## src/rtl/cfo_phase_acc_pkg.sv

```systemverilog
// Shared types and the phase-format helper for the CFO NCO phase accumulator.
// fmt() maps a 32-bit accumulator phase onto the 16-bit CORDIC scaled-radian word.
package cfo_pkg;

  localparam int FMT_ACC_W = 32;
  localparam int FMT_OUT_W = 16;

  // One full turn of the accumulator lands on this CORDIC phase word.
  localparam logic [15:0] PHASE_FULL_CIRCLE = 16'h4000;

  typedef struct packed {
    logic [31:0] fcw;
    logic [31:0] off;
    logic        zero;
  } cfg_t;

  typedef enum logic [1:0] {
    IDLE  = 2'd0,
    RUN   = 2'd1,
    DRAIN = 2'd2
  } state_e;

  // Truncating sign-extension of the top OUT_W-2 bits: full circle -> 0x4000.
  function automatic logic [FMT_OUT_W-1:0] fmt(input logic [FMT_ACC_W-1:0] x);
    return {{2{x[FMT_ACC_W-1]}}, x[FMT_ACC_W-1 -: FMT_OUT_W-2]};
  endfunction

endpackage

```

## src/rtl/cfo_phase_acc_if.sv

```systemverilog
// AXI-Stream config input and phase output of the CFO NCO, bundled as one interface.
// master = config source / phase sink, slave = the phase accumulator.
interface cfo_phase_acc_if;

  logic [63:0] s_axis_cfg_tdata;
  logic        s_axis_cfg_tuser;
  logic        s_axis_cfg_tvalid;
  logic        s_axis_cfg_tready;

  logic [31:0] m_axis_phase_tdata;
  logic        m_axis_phase_tvalid;
  logic        m_axis_phase_tready;
  logic        m_axis_phase_tlast;

  modport master (
    output s_axis_cfg_tdata,
    output s_axis_cfg_tuser,
    output s_axis_cfg_tvalid,
    input  s_axis_cfg_tready,
    input  m_axis_phase_tdata,
    input  m_axis_phase_tvalid,
    output m_axis_phase_tready,
    input  m_axis_phase_tlast
  );

  modport slave (
    input  s_axis_cfg_tdata,
    input  s_axis_cfg_tuser,
    input  s_axis_cfg_tvalid,
    output s_axis_cfg_tready,
    output m_axis_phase_tdata,
    output m_axis_phase_tvalid,
    input  m_axis_phase_tready,
    output m_axis_phase_tlast
  );

endinterface

```

## src/rtl/cfo_phase_acc.sv

```systemverilog
// NCO phase accumulator feeding the CORDIC phase port; frequency/offset updates are
// deferred to frame boundaries so a correction tone never retunes mid-frame.
module cfo_phase_acc
  import cfo_pkg::*;
#(
  parameter int                ACC_W     = 32,
  parameter int                OUT_W     = 16,
  parameter int                FRAME_LEN = 1024,
  parameter logic [ACC_W-1:0]  FCW_RST   = '0
) (
  input  logic             axis_aclk,
  input  logic             axis_aresetn,
  input  logic             enable,
  cfo_phase_acc_if.slave   axis,
  output logic             cfg_pending
);

  localparam int              CNT_W    = (FRAME_LEN > 1) ? $clog2(FRAME_LEN) : 1;
  localparam logic [CNT_W-1:0] CNT_LAST = CNT_W'(FRAME_LEN - 1);

  state_e            r_state;
  state_e            w_state_next;

  logic [ACC_W-1:0]  r_p;
  logic [ACC_W-1:0]  r_fcw;
  logic [ACC_W-1:0]  r_off;
  logic [CNT_W-1:0]  r_cnt;
  cfg_t              r_shadow;
  logic              r_pend;
  logic [OUT_W-1:0]  r_tdata;
  logic              r_tlast;

  cfg_t              w_beat;
  cfg_t              w_src;
  logic              w_tvalid;
  logic              w_hs;
  logic              w_boundary;
  logic              w_apply;
  logic              w_zero;
  logic              w_load;
  logic [ACC_W-1:0]  w_fcw_eff;
  logic [ACC_W-1:0]  w_off_eff;
  logic [ACC_W-1:0]  w_p_next;
  logic [ACC_W-1:0]  w_sum;
  logic [CNT_W-1:0]  w_cnt_next;
  logic [OUT_W-1:0]  w_phase;

  assign w_beat = {axis.s_axis_cfg_tdata[31:0], axis.s_axis_cfg_tdata[63:32],
                   axis.s_axis_cfg_tuser};

  assign w_hs       = w_tvalid && axis.m_axis_phase_tready;
  assign w_boundary = (w_hs && r_tlast) || (r_state == IDLE);
  // A beat arriving on a boundary bypasses the shadow and wins over an older one.
  assign w_apply    = w_boundary && (axis.s_axis_cfg_tvalid || r_pend);
  assign w_src      = axis.s_axis_cfg_tvalid ? w_beat : r_shadow;
  assign w_fcw_eff  = w_apply ? w_src.fcw[ACC_W-1:0] : r_fcw;
  assign w_off_eff  = w_apply ? w_src.off[ACC_W-1:0] : r_off;
  assign w_zero     = w_apply && w_src.zero;

  always_comb begin
    w_p_next   = r_p;
    w_cnt_next = r_cnt;
    if (w_hs) begin
      w_p_next   = r_p + w_fcw_eff;
      w_cnt_next = (r_cnt == CNT_LAST) ? '0 : r_cnt + 1'b1;
    end
    if (w_zero) begin
      w_p_next   = '0;
      w_cnt_next = '0;
    end
  end

  assign w_sum = w_p_next + w_off_eff;

  generate
    if (ACC_W == FMT_ACC_W && OUT_W == FMT_OUT_W) begin : g_pkg_fmt
      assign w_phase = fmt(w_sum);
    end else begin : g_gen_fmt
      assign w_phase = {{2{w_sum[ACC_W-1]}}, w_sum[ACC_W-1 -: OUT_W-2]};
    end
  endgenerate

  always_ff @(posedge axis_aclk) begin
    if (!axis_aresetn) begin
      r_state <= IDLE;
    end else begin
      r_state <= w_state_next;
    end
  end

  always_comb begin
    w_state_next = r_state;
    case (r_state)
      IDLE:    w_state_next = enable ? RUN : IDLE;
      RUN:     w_state_next = enable ? RUN : (w_hs ? IDLE : DRAIN);
      DRAIN:   w_state_next = w_hs ? IDLE : DRAIN;
      default: w_state_next = IDLE;
    endcase
  end

  always_comb begin
    w_tvalid = (r_state != IDLE);
    w_load   = (w_state_next == RUN) && ((r_state == IDLE) || w_hs);
  end

  always_ff @(posedge axis_aclk) begin
    if (!axis_aresetn) begin
      r_p      <= '0;
      r_fcw    <= FCW_RST;
      r_off    <= '0;
      r_cnt    <= '0;
      r_shadow <= '0;
      r_pend   <= 1'b0;
      r_tdata  <= '0;
      r_tlast  <= 1'b0;
    end else begin
      r_p   <= w_p_next;
      r_cnt <= w_cnt_next;
      r_fcw <= w_fcw_eff;
      r_off <= w_off_eff;
      if (w_boundary) begin
        r_pend <= 1'b0;
      end else if (axis.s_axis_cfg_tvalid) begin
        r_pend   <= 1'b1;
        r_shadow <= w_beat;
      end
      if (w_load) begin
        r_tdata <= w_phase;
        r_tlast <= (w_cnt_next == CNT_LAST);
      end
    end
  end

  assign axis.s_axis_cfg_tready   = 1'b1;
  assign axis.m_axis_phase_tdata  = {{(32-OUT_W){1'b0}}, r_tdata};
  assign axis.m_axis_phase_tvalid = w_tvalid;
  assign axis.m_axis_phase_tlast  = r_tlast;
  assign cfg_pending              = r_pend;

endmodule

```

## src/flat_wrapper.sv

```systemverilog
// flat-port wrapper written by rule: the top's interface ports become plain ports
module cfo_phase_acc_flat import cfo_pkg::*;
#(
  parameter int                ACC_W     = 32,
  parameter int                OUT_W     = 16,
  parameter int                FRAME_LEN = 1024,
  parameter logic [ACC_W-1:0]  FCW_RST   = '0
)
  (axis_aclk, axis_aresetn, enable, cfg_pending, axis_s_axis_cfg_tdata, axis_s_axis_cfg_tuser, axis_s_axis_cfg_tvalid, axis_s_axis_cfg_tready, axis_m_axis_phase_tdata, axis_m_axis_phase_tvalid, axis_m_axis_phase_tready, axis_m_axis_phase_tlast);
  cfo_phase_acc_if axis_i ();
  input  logic axis_aclk;
  input  logic axis_aresetn;
  input  logic enable;
  output logic cfg_pending;
  input wire logic [$bits(axis_i.s_axis_cfg_tdata)-1:0] axis_s_axis_cfg_tdata;
  input wire logic [$bits(axis_i.s_axis_cfg_tuser)-1:0] axis_s_axis_cfg_tuser;
  input wire logic [$bits(axis_i.s_axis_cfg_tvalid)-1:0] axis_s_axis_cfg_tvalid;
  output wire logic [$bits(axis_i.s_axis_cfg_tready)-1:0] axis_s_axis_cfg_tready;
  output wire logic [$bits(axis_i.m_axis_phase_tdata)-1:0] axis_m_axis_phase_tdata;
  output wire logic [$bits(axis_i.m_axis_phase_tvalid)-1:0] axis_m_axis_phase_tvalid;
  input wire logic [$bits(axis_i.m_axis_phase_tready)-1:0] axis_m_axis_phase_tready;
  output wire logic [$bits(axis_i.m_axis_phase_tlast)-1:0] axis_m_axis_phase_tlast;
  assign axis_i.s_axis_cfg_tdata = axis_s_axis_cfg_tdata;
  assign axis_i.s_axis_cfg_tuser = axis_s_axis_cfg_tuser;
  assign axis_i.s_axis_cfg_tvalid = axis_s_axis_cfg_tvalid;
  assign axis_s_axis_cfg_tready = axis_i.s_axis_cfg_tready;
  assign axis_m_axis_phase_tdata = axis_i.m_axis_phase_tdata;
  assign axis_m_axis_phase_tvalid = axis_i.m_axis_phase_tvalid;
  assign axis_i.m_axis_phase_tready = axis_m_axis_phase_tready;
  assign axis_m_axis_phase_tlast = axis_i.m_axis_phase_tlast;
  cfo_phase_acc #(.ACC_W(ACC_W), .OUT_W(OUT_W), .FRAME_LEN(FRAME_LEN), .FCW_RST(FCW_RST)) u_core (.axis_aclk(axis_aclk), .axis_aresetn(axis_aresetn), .enable(enable), .axis(axis_i), .cfg_pending(cfg_pending));
endmodule
```

## config.mk

```make
export PLATFORM = ihp-sg13g2
export DESIGN_NAME = cfo_phase_acc_flat
export DESIGN_NICKNAME = d
export VERILOG_FILES = /design/src/rtl/cfo_phase_acc_pkg.sv /design/src/rtl/cfo_phase_acc_if.sv /design/src/rtl/cfo_phase_acc.sv /design/src/flat_wrapper.sv
export SDC_FILE = /design/constraint.sdc
export NUM_CORES = 1
export LEC_CHECK = 0
export BUFFER_PORTS_ARGS = -buffer_cell sg13g2_buf_1
export CAP_MARGIN = 20
export CELL_PAD_IN_SITES_DETAIL_PLACEMENT = 1
export CELL_PAD_IN_SITES_GLOBAL_PLACEMENT = 1
export CORE_ASPECT_RATIO = 0.5
export CORE_MARGIN = 20
export CORE_UTILIZATION = 53
export CTS_CLUSTER_DIAMETER = 200
export DETAILED_ROUTE_END_ITERATION = 6
export HOLD_SLACK_MARGIN = 0.02
export PLACE_DENSITY = 0.93
export SYNTH_ARGS = -nofsm -noshare
export SYNTH_HDL_FRONTEND = slang
export SYNTH_SLANG_ARGS = --single-unit
```

## constraint.sdc

```tcl
create_clock -name axis_aclk -period 7.8 [get_ports axis_aclk]
set_input_delay 1.17 -clock axis_aclk [delete_from_list [all_inputs] [get_ports axis_aclk]]
set_output_delay 1.17 -clock axis_aclk [all_outputs]
set_load 0.005 [all_outputs]
```

==> summary.md, run 1 <==
| Metric | Value |
|---|---|
| Status | finished, violations left |
| Failing checks | fanout limit |
| Warnings from Yosys | 1 |
| Routed vias/inst | 6.73 |
| Via count | 13.3k |
| Core area | 0.0453 mm² |
| Routability Congestion | 0.502 |
| Commonest cells after routing, fill and taps aside | buf_1, tiehi, dfrbpq_1 |
| Flops & latches, synth | 189 |
| Synthesized area | 0.0251 mm² |
| DRC | 0 |
| Clock Skews | 0.00858 ns |
| Global-route wire length before repair | 100000 µm |
| Final setup fails | 0 |
| Hold-fix buffers at CTS | 0 |
| Worst skew pair latency | 0.30 ns |
| Period utilization | 85.0% |
| Setup crit end kind | flip-flop |
| Mean Syn Cell Area | 14.5 µm² |
| Post-place setup slack | 1.21 ns |
| Hold Vio Cnt, Final | 0 |
| Slowest cell on crit path | nor4_1 |
| Antenna Nets Post-Route | 0 |
| Pre-antenna DRT Iters | 6 |
| Cell count after synthesis | 1730 |
| Final Routed Wirelength | 65600 µm |
| Max VDD drop | 1.94 mV |
| N_taps | 0 |
| Critical path origin | axis_m_axis_phase_tready |
| Number of max-cap violations | 0 |
| Io pins | 106 |
| Netlist cell types | 39 |
| Largest net degree at the start of global routing | 17 |
| RSZ-0062 raised after global routing | false |
| Setup TNS | 0 ns |
| Max-fanout violation count | 1 |
| Slew HR | 72.4% |
| Postcts setup bufs | 0 |
| Critical Path Start Type | input port |
| CTS tree | built |
| Highest Clock Rate | 0.151 GHz |
| Initial drt markers | 1000 |
| Most frequent CP cell | buf_1 |
| GR Util All Layers | 12.7% |
| Post-synthesis sequential area ratio | 37.0% |
| Full die area | 0.0673 mm² |
| HPWL after DPL | 43400 µm |
| Pins Over Slew Limit | 0 |
| Die width | 347 µm |
| Primary FF master, synth | dfrbpq_1 |
| Die span in y | 194 µm |
| Critical path fanouts, max | 8 |
| Clock Root Buffer | buf_16 |
| Vias in the first global route | 13.5k |
| Share of cells above drive strength 1 | 3.85% |
| # rows | 39 |
| Initial Util | 55.3% |
| Setup Crit Path Kind | input port to flip-flop |
| Max incr delay on CP | 0.58 ns |
| Pleak | 1.00 µW |
| N_diodes | 0 |
| Cell area power density | 107 mW/mm² |
| Initial antenna violation count | 0 |
| Nets | 2045 |
| Final worst slack | 1.17 ns |
| Critical path arrival | 6.81 ns |
| HP Start | u_core.r_tdata[4] |
| Worst-Margin Slew | 0.693 ns |
| Post-CTS Resized | 0 |
| I/O Buffers | 88 |
| Area Growth Syn to Fin | 12.2% |
| Clock slew at reported path FFs | 0.02 ns |
| HP Class | flip-flop to flip-flop |
| Tmin final | 6.63 ns |
| Filler cells | 3061 |
| Grt total ovfl | 0 |
| CTS sink count | 189 |
| Most common cell after layout, fill and taps aside | buf_1 |
| CTS Buffer Depth | 3 |
| FF-to-FF Start | u_core.axis.m_axis_phase_tlast |
| Total CTS buffers | 49 |
| H-tree depth | 5 |
| WL/cell | 33.2 µm |
| Worst Path Required | 7.98 ns |
synthesized netlist by cell type, types with 3 or more instances:
cell type	n	area share, %
buf_8	16	1.5
buf_1	134	3.9
and2_1	184	6.7
inv_1	52	1.1
nor2_1	158	4.6
nand4_1	17	0.74
dfrbpq_1	189	37
nand2b_1	27	0.98
nor4_2	6	0.52
xnor2_1	52	3.0
nor3_2	7	0.46
or4_1	5	0.29
xor2_1	20	1.2
a21o_1	28	1.4
nand2_1	147	4.3
a221oi_1	30	1.7
and3_1	8	0.41
nor2_2	4	0.17
a22oi_1	25	1.1
nor2b_1	26	0.94
buf_4	18	1.0
a21oi_1	102	3.7
nor3_1	46	1.7
nand3_1	44	1.6
nor4_1	19	0.83
buf_16	3	0.54
or2_1	27	0.98
buf_2	42	1.5
a21oi_2	6	0.35
or3_1	13	0.66
mux2_1	135	9.8
o21ai_1	116	4.2
nand3b_1	16	0.81
final timing paths:
check | end | slack, ns | cells after the start
setup / recovery | u_core.r_tdata[13] | 1.17 | 31
hold / removal | u_core.r_tdata[4] | 0.33 | 2
setup reg to reg | u_core.r_tdata[13] | 1.91 | 30
hold reg to reg | u_core.r_tdata[4] | 0.33 | 2
cell families after synthesis:
group                  after synthesis  synth area share (%)
XOR/XNOR                            72                  4.17
buffers and inverters              266                  9.67
other                                2                0.0579
flip-flops                         189                  37.0
multiplexers                       137                  9.94
AO/OA/AOI/OAI                      307                  12.5
AND/OR/NAND/NOR                    757                  26.7
registers in the layout, summed over array words and instances, names as in the netlist:
register	cells
u_core.r_off	32
u_core.axis.m_axis_phase_tlast	1
u_core.r_p	32
u_core.r_fcw	32
u_core.r_cnt	10
u_core.r_state	2
u_core.cfg_pending	1
u_core.r_tdata	14
u_core.r_shadow	65
critical path: cells and delay by family:
| kind | cells | cell delay [ns] |
|---|---|---|
| compound gates | 9 | 1.57 |
| mux | 1 | 0.16 |
| buf+inv | 5 | 0.85 |
| xor+xnor | 1 | 0.19 |
| simple gates | 15 | 2.86 |
layout make-up:
type,instances,area [µm²],share of cell area (%)
repair buffers,203,1470,5.24
clock buffers,49,2220,7.91
multi-input cells,1273,13400,47.5
flip-flops and latches,189,9260,32.9
inverters,53,294,1.05
tie cells,206,1500,5.32
clock inverters,3,16.3,0.0581
routing by layer:
metal   routed length (µm)  up-vias  track usage [%]
Metal1                   -     6215                -
Metal2               34500     6414             33.3
Metal3               26800      655             18.2
Metal4                4280        6             1.08
Metal5                  25        -                0
through the flow:
stage          instance area [µm²]  hold WS [ns]  cells  util, %  total power (µW)
4_1_cts                      28100         0.329   1976     62.1              2990
3_3_place_gp                 25900         0.307   1924     57.1              1670
5_1_grt                      28100         0.338   1976     62.1              3070
6_report                     28100         0.326   1976     62.1              3000
2_1_floorplan                26500         0.289   1934        -              1620
3_5_place_dp                 25900         0.310   1924     57.1              1680
power breakdown:
part / switching (µW) / internal [µW]
sequential: 18.1 / 1370
combinational: 200 / 112
clock: 392 / 912
total: 609 / 2390
No activity file was read; power rests on OpenSTA's default activity.
==> run 2, diff against run 1 <==
CORE_UTILIZATION = 44   (was 53)
PLACE_DENSITY = 0.83   (was 0.93)
clock period = 5.9 ns   (was 7.8 ns; I/O delays follow)
==> summary.md, run 2 (synthesis results as in run 1) <==
| Metric | Value |
|---|---|
| Pins Over Slew Limit | 0 (unchanged) |
| RSZ-0062 raised after global routing | false (unchanged) |
| Worst R2R End | u_core.r_tdata[13] (unchanged) |
| Die width | 377 µm (was 347 µm) |
| Hold Path Stages | 2 (unchanged) |
| I/O Buffers | 88 (unchanged) |
| Hold Vio Cnt, Final | 0 (unchanged) |
| Metal4 WL | 1200 µm (was 4280 µm) |
| Io pins | 106 (unchanged) |
| Critical path fanouts, max | 8 (unchanged) |
| Number of max-cap violations | 0 (unchanged) |
| HPWL after DPL | 42500 µm (was 43400 µm) |
| N_taps | 0 (unchanged) |
| FF-to-FF Start | u_core.r_state[1] (was u_core.axis.m_axis_phase_tlast) |
| Pre-antenna DRT Iters | 5 (was 6) |
| Worst-Margin Slew | 0.448 ns (was 0.693 ns) |
| Worst path top cell family by delay | compound AO/OA/AOI/OAI gates (was simple AND/OR/NAND/NOR gates) |
| Critical path arrival | 5.71 ns (was 6.81 ns) |
| Clock Root Buffer | buf_16 (unchanged) |
| Setup TNS | 0 ns (unchanged) |
| Slew HR | 82.1% (was 72.4%) |
| Metal2 wire length | 29400 µm (was 34500 µm) |
| Initial drt markers | 546 (was 1000) |
| Largest net degree at the start of global routing | 17 (unchanged) |
| Worst Setup EP | u_core.r_tdata[13] (unchanged) |
| R2R depth | 29 (was 30) |
| Most common cell after layout, fill and taps aside | buf_1 (unchanged) |
| Core area | 0.0548 mm² (was 0.0453 mm²) |
| CTS Buffer Depth | 3 (unchanged) |
| Routability Congestion | 0.496 (was 0.502) |
| HP Class | flip-flop to flip-flop (unchanged) |
| Area Growth Syn to Fin | 12.7% (was 12.2%) |
| Routed vias/inst | 5.92 (was 6.73) |
| Initial antenna violation count | 0 (unchanged) |
| Final setup fails | 0 (unchanged) |
| Via count | 11.8k (was 13.3k) |
| Highest Clock Rate | 0.181 GHz |
| Critical path origin | axis_m_axis_phase_tready (unchanged) |
| P_int | 3160 µW (was 2390 µW) |
| Total CTS buffers | 49 (unchanged) |
| Clk pwr share | 43.3% (was 43.4%) |
| Period utilization | 93.8% |
| Most frequent CP cell | o21ai_1 (was buf_1) |
| Most flop-heavy register | u_core.r_shadow (unchanged) |
| Max incr delay on CP | 0.28 ns (was 0.58 ns) |
| Status | finished, violations left (unchanged) |
| Clock slew at reported path FFs | 0.02 ns (about the same) |
| Worst skew pair latency | 0.30 ns (about the same) |
| Final Routed Wirelength | 54200 µm (was 65600 µm) |
| Full die area | 0.0788 mm² (was 0.0673 mm²) |
| Grt total ovfl | 0 (unchanged) |
| N_diodes | 0 (unchanged) |
| Max reg flops | 65 (unchanged) |
| # rows | 43 (was 39) |
| Global-route wire length before repair | 85100 µm (was 100000 µm) |
| Pleak | 1.60 µW (was 1.00 µW) |
| WL/cell | 27.3 µm (was 33.2 µm) |
| Setup crit end kind | flip-flop (unchanged) |
| Metal3 wire length | 23600 µm (was 26800 µm) |
| Setup Crit Path Kind | input port to flip-flop (unchanged) |
| Share of cells above drive strength 1 | 4.12% (was 3.85%) |
| Slowest cell on crit path | o21ai_1 (was nor4_1) |
| Reg power frac | 46.8% (was 46.2%) |
| Setup slack, reg-to-reg | 0.82 ns (was 1.91 ns) |
| Die span in y | 209 µm (was 194 µm) |
| Nets | 2058 (was 2045) |
| Vias in the first global route | 12.7k (was 13.5k) |
| Failing checks | fanout limit (unchanged) |
| Clock Skews | 0.00981 ns (was 0.00858 ns) |
| CTS sink count | 189 (unchanged) |
| GR Util All Layers | 9.06% (was 12.7%) |
| Critical Path Start Type | input port (unchanged) |
| Max-fanout violation count | 1 (unchanged) |
| Commonest cells after routing, fill and taps aside | buf_1, tiehi, dfrbpq_1 (unchanged) |
| Comb pwr share | 9.9% (was 10.4%) |
| Switching Fraction | 19.1% (was 20.3%) |
| Worst Path Required | 6.08 ns (was 7.98 ns) |
| Hold_ws | 0.323 ns (was 0.326 ns) |
| Antenna Nets Post-Route | 0 (unchanged) |
| Initial Util | 45.7% (was 55.3%) |
| Hold-fix buffers at CTS | 0 (unchanged) |
| CP Depth | 28 (was 31) |
| H-tree depth | 5 (unchanged) |
| Total power | 3910 µW (was 3000 µW) |
| Buf+Inv Stages, Crit Path | 3 (was 5) |
| Switching power | 748 µW (was 609 µW) |
| Max VDD drop | 4.71 mV (was 1.94 mV) |
| CTS tree | built (unchanged) |
| DRC | 0 (unchanged) |
| Cell area power density | 139 mW/mm² (was 107 mW/mm²) |
| Tmin final | 5.53 ns |
run 2: cell types whose count changed in the layout (fill, tap and decap cells not counted):
cell,before,now
buf_2,0,6
buf_1,203,210
run 2: power groups by stage:
| stage | Combinational [µW] | Sequential [µW] | Clock (µW) |
|---|---|---|---|
| after floorplan | 315 | 1830 | 0 |
| after global placement | 370 | 1840 | 0 |
| after detailed placement | 379 | 1840 | 0 |
| after CTS | 385 | 1830 | 1710 |
| after global routing | 432 | 1830 | 1760 |
| final | 387 | 1830 | 1700 |
run 2: repair_timing:
item | in CTS | in global routing
setup buffers | 0 | 2
setup endpoints to repair | 0 | 1
gates resized for setup | 0 | 0
run 2: worst min path at each step:
stage,startpoint,endpoint,slack [ns]
floorplan,u_core.r_shadow[33],u_core.r_shadow[33],0.29
global placement,u_core.r_shadow[33],u_core.r_shadow[33],0.31
detailed placement,u_core.r_tdata[5],u_core.r_tdata[5],0.32
CTS,u_core.r_shadow[33],u_core.r_shadow[33],0.33
global route,u_core.r_shadow[33],u_core.r_shadow[33],0.35
finish,u_core.r_shadow[33],u_core.r_shadow[33],0.32
run 2: cell type report:
| type | instances | area (µm²) |
|---|---|---|
| Clock inverter | 3 | 16.3 |
| Sequential cell | 189 | 9260 |
| Fill cell | 3833 | 26500 |
| Timing Repair Buffer | 216 | 1580 |
| Multi-Input combinational cell | 1273 | 13400 |
| Clock buffer | 49 | 2220 |
| Inverter | 53 | 294 |
| Tie cell | 206 | 1500 |
run 2: routing by layer:
metal | share of wire [%] | vias to the layer above | track usage (%)
Metal1 | - | 6225 | -
Metal2 | 54 | 5341 | 22.7
Metal3 | 44 | 201 | 14.4
Metal4 | 2.2 | 2 | 0.0442
Metal5 | 0.0092 | - | 0
run 2: worst reg2reg max path, delay by kind of cell, from the launching register on:
kind,cells,stage delay (ns)
multiplexers,3,0.54
XOR/XNOR,1,0.19
buffers and inverters,4,0.69
flip-flops,1,0.23
AND/OR/NAND/NOR,13,2.00
AO/OA/AOI/OAI,8,1.31
run 2: per-stage QoR:
stage	utilization (%)	cell area (µm²)	cells	setup slack, ns
final	51.5	28200	1989	0.367
after global routing	51.5	28200	1989	0.0117
after CTS	51.5	28200	1987	0.449
after detailed placement	47.4	26000	1935	0.166
after global placement	47.4	26000	1935	0.242
after floorplan	-	26500	1934	1.24
==> run 3, diff against run 2 <==
MAX_ROUTING_LAYER = Metal4   (was not set)
==> summary.md, run 3 (synthesis results as in run 1) <==
| Metric | Value |
|---|---|
| Total CTS buffers | 49 (unchanged) |
| Nets | 2056 (was 2058) |
| Critical path arrival | 5.74 ns (was 5.71 ns) |
| Max-fanout violation count | 1 (unchanged) |
| Largest net degree at the start of global routing | 17 (unchanged) |
| Initial Util | 45.7% (unchanged) |
| Commonest cells after routing, fill and taps aside | buf_1, tiehi, dfrbpq_1 (unchanged) |
| H-tree depth | 5 (unchanged) |
| Critical Path Start Type | input port (unchanged) |
| Failing checks | fanout limit (unchanged) |
| Setup Crit Path Kind | input port to flip-flop (unchanged) |
| Initial drt markers | 536 (was 546) |
| Hold Vio Cnt, Final | 0 (unchanged) |
| Setup slack, reg-to-reg | 0.79 ns (was 0.82 ns) |
| Setup TNS | 0 ns (unchanged) |
| Slew HR | 79.7% (was 82.1%) |
| Core area | 0.0548 mm² (unchanged) |
| Area Growth Syn to Fin | 12.6% (was 12.7%) |
| Clock slew at reported path FFs | 0.02 ns (about the same) |
| HP Class | flip-flop to flip-flop (unchanged) |
| Period utilization | 94.2% (was 93.8%) |
| HPWL after DPL | 42500 µm (unchanged) |
| # rows | 43 (unchanged) |
| Antenna Nets Post-Route | 0 (unchanged) |
| Full die area | 0.0788 mm² (unchanged) |
| Hold Path Stages | 2 (unchanged) |
| Worst-Margin Slew | 0.508 ns (was 0.448 ns) |
| CTS Buffer Depth | 3 (unchanged) |
| Finished Cell Area | 0.0282 mm² (about the same) |
| RSZ-0062 raised after global routing | false (unchanged) |
| Number of max-cap violations | 0 (unchanged) |
| Worst path top cell family by delay | compound AO/OA/AOI/OAI gates (unchanged) |
| Io pins | 106 (unchanged) |
| Initial antenna violation count | 0 (unchanged) |
| R2R depth | 28 (was 29) |
| Worst Path Required | 6.08 ns (about the same) |
| Max reg flops | 65 (unchanged) |
| Clock Skews | 0.0220 ns (was 0.00981 ns) |
| Highest Clock Rate | 0.180 GHz (was 0.181 GHz) |
| Final setup fails | 0 (unchanged) |
| Vias in the first global route | 12.8k (was 12.7k) |
| Filler cells | 3833 (unchanged) |
| GR Util All Layers | 12.6% (was 9.06%) |
| Post-DP Area | 0.0260 mm² (unchanged) |
| HP Start | u_core.r_shadow[33] (unchanged) |
| Post-CTS Resized | 0 (unchanged) |
| N_taps | 0 (unchanged) |
| Max VDD drop | 4.70 mV (was 4.71 mV) |
| Routed vias/inst | 5.91 (was 5.92) |
| CTS tree | built (unchanged) |
| Die width | 377 µm (unchanged) |
| Hold-fix buffers at CTS | 0 (unchanged) |
| Worst skew pair latency | 0.31 ns (was 0.30 ns) |
| Pleak | 1.60 µW (about the same) |
| Worst R2R End | u_core.r_tdata[13] (unchanged) |
| Slowest cell on crit path | o21ai_1 (unchanged) |
| Pins Over Slew Limit | 0 (unchanged) |
| Postcts setup bufs | 0 (unchanged) |
| Share of cells above drive strength 1 | 4.13% (was 4.12%) |
| FF-to-FF Start | u_core.r_state[0] (was u_core.r_state[1]) |
| Status | finished, violations left (unchanged) |
| WHS Endpoint | u_core.r_shadow[33] (unchanged) |
| Critical path fanouts, max | 8 (unchanged) |
| Tmin final | 5.56 ns (was 5.53 ns) |
| N_diodes | 0 (unchanged) |
| Grt total ovfl | 0 (unchanged) |
| Most frequent CP cell | o21ai_1 (unchanged) |
| WL/cell | 27.2 µm (was 27.3 µm) |
| CTS sink count | 189 (unchanged) |
| Die span in y | 209 µm (unchanged) |
| Final Routed Wirelength | 54100 µm (was 54200 µm) |
| Setup crit end kind | flip-flop (unchanged) |
| DRC | 0 (unchanged) |
| I/O Buffers | 88 (unchanged) |
| Clock Root Buffer | buf_16 (unchanged) |
| Via count | 11.7k (was 11.8k) |
| Pre-antenna DRT Iters | 5 (unchanged) |
| Buf+Inv Stages, Crit Path | 3 (unchanged) |
| Most flop-heavy register | u_core.r_shadow (unchanged) |
| Routability Congestion | 0.611 (was 0.496) |
| Most common cell after layout, fill and taps aside | buf_1 (unchanged) |
| Max incr delay on CP | 0.32 ns (was 0.28 ns) |
| Global-route wire length before repair | 85400 µm (was 85100 µm) |
| Cell area power density | 139 mW/mm² (about the same) |
## run 3: cell types whose count changed in the layout (fill, tap and decap cells not counted)
cell and delta:
buf_1 -2
## run 3: power breakdown
group          internal, µW  switching, µW
logic                   150            237
registers              1810           21.5
clock network          1200            490
## run 3: metal layers
metal | vias up | wire (µm) | GRT usage, %
Metal1 | 6219 | - | -
Metal2 | 5337 | 29400 | 22.6
Metal3 | 189 | 23600 | 14.6
Metal4 | 0 | 1010 | 0.0442
Metal5 | - | 0 | -
## run 3: worst register-to-register path: cells and delay by family, from the launching register on
kind / cells / stage delay [ns]
flip-flops: 1 / 0.21
AND/OR/NAND/NOR: 11 / 1.61
buffers and inverters: 3 / 0.51
AO/OA/AOI/OAI: 10 / 1.91
multiplexers: 2 / 0.42
XOR/XNOR: 2 / 0.30
## run 3: worst max path at each step
stage / start / endpoint / slack, ns / depth (start not counted)
2_1_floorplan: axis_m_axis_phase_tready / u_core.r_tdata[13] / 1.24 / 32
3_3_place_gp: axis_s_axis_cfg_tvalid / u_core.r_tdata[13] / 0.24 / 28
3_5_place_dp: axis_m_axis_phase_tready / u_core.r_tdata[13] / 0.17 / 29
4_1_cts: axis_m_axis_phase_tready / u_core.r_tdata[13] / 0.45 / 28
5_1_grt: axis_m_axis_phase_tready / u_core.r_tdata[13] / 0.01 / 28
6_report: axis_m_axis_phase_tready / u_core.r_tdata[13] / 0.34 / 28
## run 3: cell type report
| type | count | area [µm²] | area share (%) |
|---|---|---|---|
| inverters | 53 | 294 | 1.04 |
| clock buffers | 49 | 2220 | 7.88 |
| multi-input cells | 1273 | 13400 | 47.3 |
| clock inverters | 3 | 16.3 | 0.0579 |
| repair buffers | 214 | 1560 | 5.54 |
| flip-flops and latches | 189 | 9260 | 32.8 |
| tie cells | 206 | 1500 | 5.30 |
## run 3: per-stage QoR
stage	std cells	power (µW)	hold WS (ns)	setup WS (ns)	util [%]
after floorplan	1934	2150	0.289	1.24	-
after global placement	1935	2210	0.311	0.242	47.4
after detailed placement	1935	2220	0.318	0.166	47.4
after CTS	1987	3920	0.325	0.449	51.5
after global routing	1987	4020	0.350	0.0112	51.5
final	1987	3910	0.322	0.343	51.5
